$ cat config.mk
export PLATFORM = asap7
export DESIGN_NAME = riscv_muldiv
export DESIGN_NICKNAME = d
export VERILOG_FILES = /design/src/rtl/riscv_muldiv.sv
export SDC_FILE = /design/constraint.sdc
export NUM_CORES = 1
export LEC_CHECK = 0
export BUFFER_PORTS_ARGS = -buffer_cell BUFx2_ASAP7_75t_R
export CAP_MARGIN = 5
export CORE_ASPECT_RATIO = 1.1
export CORE_MARGIN = 1.2
export CORE_UTILIZATION = 45
export CORNER = TC
export CTS_CLUSTER_SIZE = 16
export DETAILED_ROUTE_END_ITERATION = 8
export GPL_TIMING_DRIVEN = 0
export PLACE_DENSITY = 0.65
export SYNTH_ARGS = -nofsm -noshare
export SYNTH_HDL_FRONTEND = slang
export SYNTH_SLANG_ARGS = --single-unit
$ cat constraint.sdc
# times in ps, capacitances in fF
create_clock -name clk -period 1580 [get_ports clk]
set_clock_uncertainty 15 [all_clocks]
set_input_delay 316 -clock clk [delete_from_list [all_inputs] [get_ports clk]]
set_output_delay 316 -clock clk [all_outputs]
set_load 2 [all_outputs]
$ cat src/rtl/riscv_muldiv.sv
// Iterative RV32M/RV64M multiply/divide unit: shift-add multiply, restoring divide, sign fix-up.
// Define RISCV_MULDIV_FAST_MUL_EN to route multiplies through a combinational multiplier (short path).
module riscv_muldiv #(
  parameter int XLEN = 32
) (
  input  logic            clk,
  input  logic            rst_n,
  input  logic            in_valid,
  output logic            in_ready,
  input  logic [2:0]      op,
  input  logic [XLEN-1:0] a,
  input  logic [XLEN-1:0] b,
  input  logic            kill,
  output logic            out_valid,
  input  logic            out_ready,
  output logic [XLEN-1:0] result,
  output logic [1:0]      dbg_state
);
  // Handshake: a request transfers on a rising edge with in_valid & in_ready; a result
  // transfers on a rising edge with out_valid & out_ready. kill overrides both.
  typedef enum logic [1:0] {IDLE, CALC, FIX, DONE} state_t;

  localparam int CW = $clog2(XLEN);
  localparam logic [CW-1:0]   CNT_LAST = CW'(XLEN - 1);
  localparam logic [XLEN-1:0] MIN_NEG  = {1'b1, {(XLEN-1){1'b0}}};

  state_t state, state_next;
  logic [2:0]        op_q;
  logic [XLEN-1:0]   a_q, mag_b;
  logic              sign_a, sign_b, div_zero, div_ovf;
  logic [2*XLEN-1:0] acc, acc_next;
  logic [CW-1:0]     cnt;

  logic            a_signed, b_signed, sign_a_in, sign_b_in, accept, short_in;
  logic            div_zero_in, div_ovf_in, fast_mul;
  logic [XLEN-1:0] mag_a_in, mag_b_in;

  always_comb begin
    a_signed = 1'b0;
    b_signed = 1'b0;
    case (op)
      3'd0, 3'd1, 3'd4, 3'd6: begin a_signed = 1'b1; b_signed = 1'b1; end
      3'd2:                   a_signed = 1'b1;
      default:                ;
    endcase
  end

  assign sign_a_in   = a_signed & a[XLEN-1];
  assign sign_b_in   = b_signed & b[XLEN-1];
  assign mag_a_in    = sign_a_in ? -a : a;
  assign mag_b_in    = sign_b_in ? -b : b;
  assign div_zero_in = op[2] & (b == '0);
  assign div_ovf_in  = op[2] & ~op[0] & (a == MIN_NEG) & (&b);
`ifdef RISCV_MULDIV_FAST_MUL_EN
  assign fast_mul = ~op[2];
`else
  assign fast_mul = 1'b0;
`endif
  assign short_in  = div_zero_in | div_ovf_in | fast_mul;
  assign in_ready  = (state == IDLE) & ~kill;
  assign accept    = in_valid & in_ready;
  assign out_valid = (state == DONE);
  assign dbg_state = state;

  always_ff @(posedge clk or negedge rst_n) begin
    if (!rst_n) state <= IDLE;
    else        state <= state_next;
  end

  always_comb begin
    state_next = state;
    case (state)
      IDLE: if (accept) state_next = short_in ? FIX : CALC;
      CALC: if (cnt == CNT_LAST) state_next = FIX;
      FIX:  state_next = DONE;
      DONE: if (out_ready) state_next = IDLE;
      default: state_next = IDLE;
    endcase
    if (kill) state_next = IDLE;
  end

  // One iteration: multiply adds mag_b into the high half and shifts right;
  // divide shifts {rem, quo} left and subtracts mag_b when it fits.
  logic [XLEN:0] mul_sum, div_tmp, div_diff;
  always_comb begin
    mul_sum  = {1'b0, acc[2*XLEN-1:XLEN]} + (acc[0] ? {1'b0, mag_b} : '0);
    div_tmp  = {acc[2*XLEN-1:XLEN], acc[XLEN-1]};
    div_diff = div_tmp - {1'b0, mag_b};
    if (op_q[2])
      acc_next = {(div_diff[XLEN] ? div_tmp[XLEN-1:0] : div_diff[XLEN-1:0]),
                  acc[XLEN-2:0], ~div_diff[XLEN]};
    else
      acc_next = {mul_sum, acc[XLEN-1:1]};
  end

  logic [2*XLEN-1:0] prod_fix;
  logic [XLEN-1:0]   quo_fix, rem_fix, fix_result;
  always_comb begin
    prod_fix = (sign_a ^ sign_b) ? -acc : acc;
    quo_fix  = (sign_a ^ sign_b) ? -acc[XLEN-1:0] : acc[XLEN-1:0];
    rem_fix  = sign_a ? -acc[2*XLEN-1:XLEN] : acc[2*XLEN-1:XLEN];
    case (op_q)
      3'd0:         fix_result = prod_fix[XLEN-1:0];
      3'd1, 3'd2,
      3'd3:         fix_result = prod_fix[2*XLEN-1:XLEN];
      3'd4, 3'd5:   fix_result = div_zero ? '1 : (div_ovf ? a_q : quo_fix);
      default:      fix_result = div_zero ? a_q : (div_ovf ? '0 : rem_fix);
    endcase
  end

  always_ff @(posedge clk or negedge rst_n) begin
    if (!rst_n) begin
      op_q     <= '0;
      a_q      <= '0;
      mag_b    <= '0;
      sign_a   <= 1'b0;
      sign_b   <= 1'b0;
      div_zero <= 1'b0;
      div_ovf  <= 1'b0;
      acc      <= '0;
      cnt      <= '0;
      result   <= '0;
    end else begin
      case (state)
        IDLE: if (accept) begin
          op_q     <= op;
          a_q      <= a;
          mag_b    <= mag_b_in;
          sign_a   <= sign_a_in;
          sign_b   <= sign_b_in;
          div_zero <= div_zero_in;
          div_ovf  <= div_ovf_in;
          cnt      <= '0;
`ifdef RISCV_MULDIV_FAST_MUL_EN
          if (fast_mul)
            acc <= {{XLEN{1'b0}}, mag_a_in} * {{XLEN{1'b0}}, mag_b_in};
          else
            acc <= {{XLEN{1'b0}}, mag_a_in};
`else
          acc <= {{XLEN{1'b0}}, mag_a_in};
`endif
        end
        CALC: begin
          acc <= acc_next;
          cnt <= cnt + 1'b1;
        end
        FIX:     result <= fix_result;
        default: ;
      endcase
    end
  end
endmodule
==> summary.txt, run 1 <==
Finish
  • Commonest non-fill, non-tap cell in the layout: BUFx2
  • Area growth syn-to-layout: 10.50%
  • Layout cell share with drive strength beyond 1: 0.4206
  • Final nets: 2620
  • Diodes inserted: 0
  • Fill cell count: 3285
  • Commonest cells after routing, fill and taps aside: BUFx2 (286), AO21x1 (265), XNOR2x2 (238)

Routing
  • Drt wl/cell: 3.412 um
  • Iteration-0 DRC count of the detailed router: 629
  • Antenna violation net count after detailed routing: 0
  • DR vias/cell: 9.026
  • WL final: 9382 um
  • Vias: 24822
  • DRC viols: 0
  • First-pass DRT Iterations: 4

Synth
  • Top_reg_cell synth: DFFASRHQNx1
  • Sequential fraction of the synthesis area: 0.2343
  • Area leader, netlist: DFFASRHQNx1
  • Synth warnings: 1
  • Syn Area/Cell: 0.1254 um2
  • Largest cells by area after synthesis: DFFASRHQNx1 (23%), XNOR2x2 (14%), AO21x1 (8.2%)
  • Mapped Cells: 2245
  • Async set or reset register ratio after synthesis: 1.000
  • #FFs+latches synth: 174
  • Synthesized area: 281.5 um2
  • Unique masters post-synth: 40
  • Yosys top cell area share: 0.2343

Timing
  • Final hold viol count: 0
  • Pins over their slew limit: 0
  • RSZ-0062 raised after global routing: false
  • Min Tclk post-route: 855.1 ps
  • Slew @ Worst Pin: 200.2 ps
  • Max_slew headroom: 0.3743
  • Final setup vio count: 0
  • Setup TNS: 0 ps
  • Fmax: 1.169 GHz
  • Final period utilization: 0.5412

Floorplan
  • Die area: 751.6 um2
  • DIE WIDTH: 26.25 um
  • DIE HEIGHT: 28.63 um
  • Core outline area: 615.9 um2
  • Io pins: 108
  • Starting density of the core: 0.4571
  • FP Rows: 96

Pwr
  • Static Leakage: 233.9 nW
  • VDD IR-drop max: 1.436 mV
  • Tot Pwr: 0.001387 W
  • PwrDens: 4458 mW/mm2

Worst setup path
  • Critical path cell sequence: BUFx2 -> INVx1 -> AND3x1 -> BUFx2 -> BUFx2 -> BUFx2
  • Worst setup EP type: output port
  • R2r endpoint: acc[47]
  • Slowest CP cell: BUFx2
  • Cells on worst reg2reg path: 18
  • Slowest stage delay, CP: 53 ps
  • Req. time, crit path: 1249 ps
  • Worst EP arrival: 524 ps
  • R2r setup slk: 772 ps
  • Worst Setup Start Kind: primary input
  • Worst-path fanout max: 10
  • Crit path top cell by count: BUFx2
  • Setup CP Type: in -> out
  • Reg2reg start: acc[0]

Job
  • Max-cap viol count: 0

Worst hold path
  • Worst min path class: reg -> reg
  • Hold Crit Endpoint: result[31]
  • Hold_sp: result[31]
  • Hold path cells: 1

CTS
  • Clock transition at path regs: 14 ps
  • CTS HTree Levels: 4
  • CTS Hold Bufs: 0
  • Total CTS buffers: 17
  • Cts repair resizes: 0
  • Root buffer cell: BUFx8
  • Postcts setup bufs: 0
  • Clock Tree Buf Depth: 2
  • # clock sinks: 174
  • Clock latency on the worst-skew pair: 86 ps
  • CTS tree: built

GRT
  • Vias in the first global route: 20728
  • Largest net degree at the start of global routing: 65
  • First-pass GRT wire length: 13210 um
  • Global route overflow: 0
  • GR Util All Layers: 0.1445

Run status
  • Outcome: completed

Placed design
  • RePlAce Congestion: 0.6786
  • I/O Buffers: 107
  • Post-DP HPWL: 7468 um
cells by family (layout without fill, tap and decap cells):
logic type / after synthesis / in the layout / share of synthesized area
other: 1 / 174 / 0.0001554
buffers and inverters: 333 / 473 / 0.07028
flip-flops: 174 / 174 / 0.2343
AND/OR/NAND/NOR: 675 / 675 / 0.2210
adder cells (fa/ha/maj): 42 / 42 / 0.02009
AO/OA/AOI/OAI: 744 / 744 / 0.2970
XOR/XNOR: 276 / 276 / 0.1572
metrics by stage:
stage          hold WS (ps)  setup WS, ps  std cells  cell area, um2  utilization
2_1_floorplan         39.75         812.8       2418           289.1            -
3_3_place_gp          43.22         732.4       2717           302.5       0.4912
3_5_place_dp          43.25         730.7       2719           303.4       0.4927
4_1_cts               42.88         730.6       2750           311.1       0.5051
5_1_grt               43.99         721.8       2750           311.1       0.5051
6_report              43.81         724.9       2750           311.1       0.5051
power by group:
part	internal [W]	total [W]	switching, W
sequential	0.000195	0.000241	0.0000458
combinational	0.000490	0.00100	0.000513
clock	0.0000796	0.000143	0.0000637
total	0.000765	0.00139	0.000622
metal layers:
layer | part of all wire | routed length (um) | GRT usage | up-vias
M7 | 0 | 0 | 0 | -
M6 | 0.00064 | 6 | 0 | 0
M5 | 0.030 | 279 | 0.03282 | 6
M4 | 0.15 | 1415 | 0.05184 | 265
M3 | 0.48 | 4493 | 0.2915 | 2314
M2 | 0.34 | 3187 | 0.3286 | 13860
M1 | - | - | - | 8377
cell type report:
class	instances	area, um2	share of cell area
plain buffers	179	13.05	0.04195
clock buffers	19	5.584	0.01795
clock inverters	12	2.100	0.006749
inverters	154	6.736	0.02165
multi-input cells	1737	195.7	0.6292
flip-flops and latches	174	65.96	0.2120
well taps	192	5.599	0.01800
tie cells	174	7.611	0.02446
repair buffers	109	8.719	0.02803
state kept, by name (all words and copies together) (netlist names):
name / cells
dbg_state: 2
div_zero: 1
sign_b: 1
mag_b: 32
op_q: 3
acc: 64
result: 32
sign_a: 1
div_ovf: 1
a_q: 32
cnt: 5
synth_stat cells, types with 32 or more instances:
| cell type | instances |
|---|---|
| BUFx2 | 179 |
| NAND2x1 | 93 |
| INVx1 | 154 |
| OR2x2 | 53 |
| OA21x2 | 155 |
| MAJx2 | 40 |
| OAI21x1 | 53 |
| XOR2x2 | 38 |
| AO21x1 | 265 |
| AO221x1 | 57 |
| DFFASRHQNx1 | 174 |
| AND3x1 | 87 |
| OA211x2 | 72 |
| NOR2x1 | 130 |
| OR3x1 | 82 |
| XNOR2x2 | 238 |
| AOI21x1 | 38 |
| OR4x1 | 32 |
| AND4x1 | 34 |
| AND2x2 | 114 |
how the worst max path moves through the flow:
stage	from	endpoint	slack, ps	cells past startpoint
after floorplan	b[4]	dbg_state[1]	813	10
after global placement	kill	in_ready	732	6
after detailed placement	kill	in_ready	731	6
after CTS	kill	in_ready	731	6
after global routing	kill	in_ready	722	6
final	kill	in_ready	725	6
critical path, delay by kind of cell:
kind	cells	cell delay (ps)
AND/OR/NAND/NOR	1	45
buffers and inverters	5	154
(Power assumes the default switching activity.)
==> run 2: changes to the inputs <==
- PLACE_DENSITY: 0.65 -> 0.67
- clock period: 1580 -> 700 ps (I/O delays scaled with it)
==> summary.txt, run 2 (synthesis gave the netlist of run 1 again) <==
Finish
  • Largest Register: acc
  • Layout cell share with drive strength beyond 1: 0.4202 (-0.0004533)
  • Largest register FFs: 64 (unchanged)
  • Util after Layout: 0.5070 (+0.001823)
  • Fill cell count: 3364 (+2.4%)
  • Area growth syn-to-layout: 10.90%
  • Commonest cells after routing, fill and taps aside: BUFx2 (282), AO21x1 (265), XNOR2x2 (238)
  • Design Area, Final: 312.2 um2 (+0.36%)
  • Commonest non-fill, non-tap cell in the layout: BUFx2
  • Diodes inserted: 0 (unchanged)
  • Final nets: 2617 (-0.11%)

Worst setup path
  • Cells on worst reg2reg path: 15 (-3)
  • Setup crit start: acc[0]
  • Worst-path fanout max: 37 (+27)
  • Worst EP arrival: 738 ps (+214 ps)
  • Worst Setup Start Kind: register
  • Reg2reg start: acc[0]
  • R2r endpoint: acc[47]
  • Setup CP Type: reg -> reg
  • Worst Setup EP: acc[47]
  • R2r setup slk: 8 ps (-764 ps)
  • Req. time, crit path: 746 ps (-503 ps)
  • Worst setup EP type: register

Placed design
  • I/O Buffers: 107 (unchanged)
  • RePlAce Congestion: 0.6802 (+0.24%)
  • Post-DP HPWL: 7366 um (-1.4%)
  • Placed Area: 303.4 um2 (unchanged)

Run status
  • Outcome: completed

Routing
  • Iteration-0 DRC count of the detailed router: 642 (+2.1%)
  • Drt wl/cell: 3.333 um (-2.3%)
  • Antenna violation net count after detailed routing: 0 (unchanged)
  • DR vias/cell: 8.865 (-1.8%)
  • DRC viols: 0 (unchanged)
  • Vias: 24360 (-1.9%)
  • First-pass DRT Iterations: 5 (+1)
  • WL final: 9159 um (-2.4%)

Floorplan
  • Core outline area: 615.9 um2 (unchanged)
  • DIE WIDTH: 26.25 um (unchanged)
  • DIE HEIGHT: 28.63 um (unchanged)
  • Die area: 751.6 um2 (unchanged)
  • FP Rows: 96 (unchanged)
  • Starting density of the core: 0.4571 (unchanged)
  • Io pins: 108 (unchanged)

GRT
  • Largest net degree at the start of global routing: 63 (-3.1%)
  • Vias in the first global route: 20461 (-1.3%)
  • First-pass GRT wire length: 12940 um (-2.1%)
  • Global route overflow: 0 (unchanged)
  • GR Util All Layers: 0.1413 (-0.003239)

Timing
  • Final period utilization: 0.9890
  • Min Tclk post-route: 692.3 ps
  • Fmax: 1.444 GHz
  • Pins over their slew limit: 0 (unchanged)
  • Fin Hold WS: 42.88 ps (-0.9318 ps)
  • Slew @ Worst Pin: 210.2 ps (+9.946 ps)
  • Max_slew headroom: 0.3432 (-0.03108)
  • Final setup vio count: 0 (unchanged)
  • Final hold viol count: 0 (unchanged)
  • RSZ-0062 raised after global routing: false

CTS
  • Clock Tree Buf Depth: 2 (unchanged)
  • Clock latency on the worst-skew pair: 93 ps (+7 ps)
  • Root buffer cell: BUFx8
  • CTS tree: built
  • Cts repair resizes: 0 (unchanged)
  • # clock sinks: 174 (unchanged)
  • Total CTS buffers: 17 (unchanged)
  • Clock transition at path regs: 15 ps (+2 ps)
  • CTS HTree Levels: 4 (unchanged)

Pwr
  • VDD IR-drop max: 3.409 mV (+140%)
  • PwrDens: 10040 mW/mm2 (+130%)
  • Tot Pwr: 0.003133 W (+130%)
  • Static Leakage: 234.2 nW (+0.14%)

Worst hold path
  • Worst min path class: reg -> reg

Job
  • Max-cap viol count: 0 (unchanged)
run 2: changes by cell type in the layout (fill, tap and decap cells not counted), sizes merged:
cell and change:
BUF -4, CKINVDC +5, INV -3
run 2: repair_timing:
| item | CTS | global route |
|---|---|---|
| endpoints found under the setup margin | 12 | 0 |
| setup buffers | 0 | 0 |
| hold buffers | 0 | 0 |
run 2: power breakdown:
part           switching [W]  leakage (nW)  total (W)  internal (W)
registers           0.000103          30.3   0.000542      0.000440
logic                0.00115           193    0.00225       0.00111
clock network       0.000155          10.9   0.000338      0.000183
run 2: per-layer routing:
layer	wire (um)	up-vias	global-route usage
M7	0	-	0
M6	18	0	0
M5	324	18	0.03656
M4	1348	268	0.04770
M3	4395	2142	0.2832
M2	3072	13560	0.3220
M1	-	8372	-
run 2: cell type report:
| class | instances | area (um2) | share of cell area |
|---|---|---|---|
| tie | 174 | 7.611 | 0.02438 |
| inverter | 154 | 6.736 | 0.02157 |
| clock buffer | 18 | 5.511 | 0.01765 |
| timing repair buffer | 109 | 8.719 | 0.02793 |
| clock inverter | 14 | 3.514 | 0.01125 |
| tap | 192 | 5.599 | 0.01793 |
| multi-input combinational | 1737 | 195.7 | 0.6269 |
| buffer | 176 | 12.83 | 0.04109 |
| sequential | 174 | 65.96 | 0.2113 |
run 2: through the flow:
step,setup WS (ps),instances,TNS (ps)
after detailed placement,-72.06,2719,-594.2
after floorplan,37.38,2418,0
after CTS,20.20,2748,0
after global placement,-65.43,2717,-501.0
after global routing,4.693,2748,0
final,7.705,2748,0
run 2: how the worst min path moves through the flow:
stage	startpoint	end	depth (start not counted)
floorplan	result[15]	result[15]	1
global placement	result[15]	result[15]	1
detailed placement	result[31]	result[31]	1
CTS	result[31]	result[31]	1
global route	result[31]	result[31]	1
finish	result[31]	result[31]	1
run 2: critical path, cell delays in order, from the launching register on:
cell and delay [ps]:
DFFASRHQNx1 55, BUFx2 36, BUFx2 49, BUFx2 98, OR2x2 54, FAx1 33
INVx1 25, OA21x2 29, OA21x2 26, OA211x2 34, OA211x2 41, OA31x2 35
OR3x1 31, OA211x2 38, XNOR2x2 30, AO221x1 24
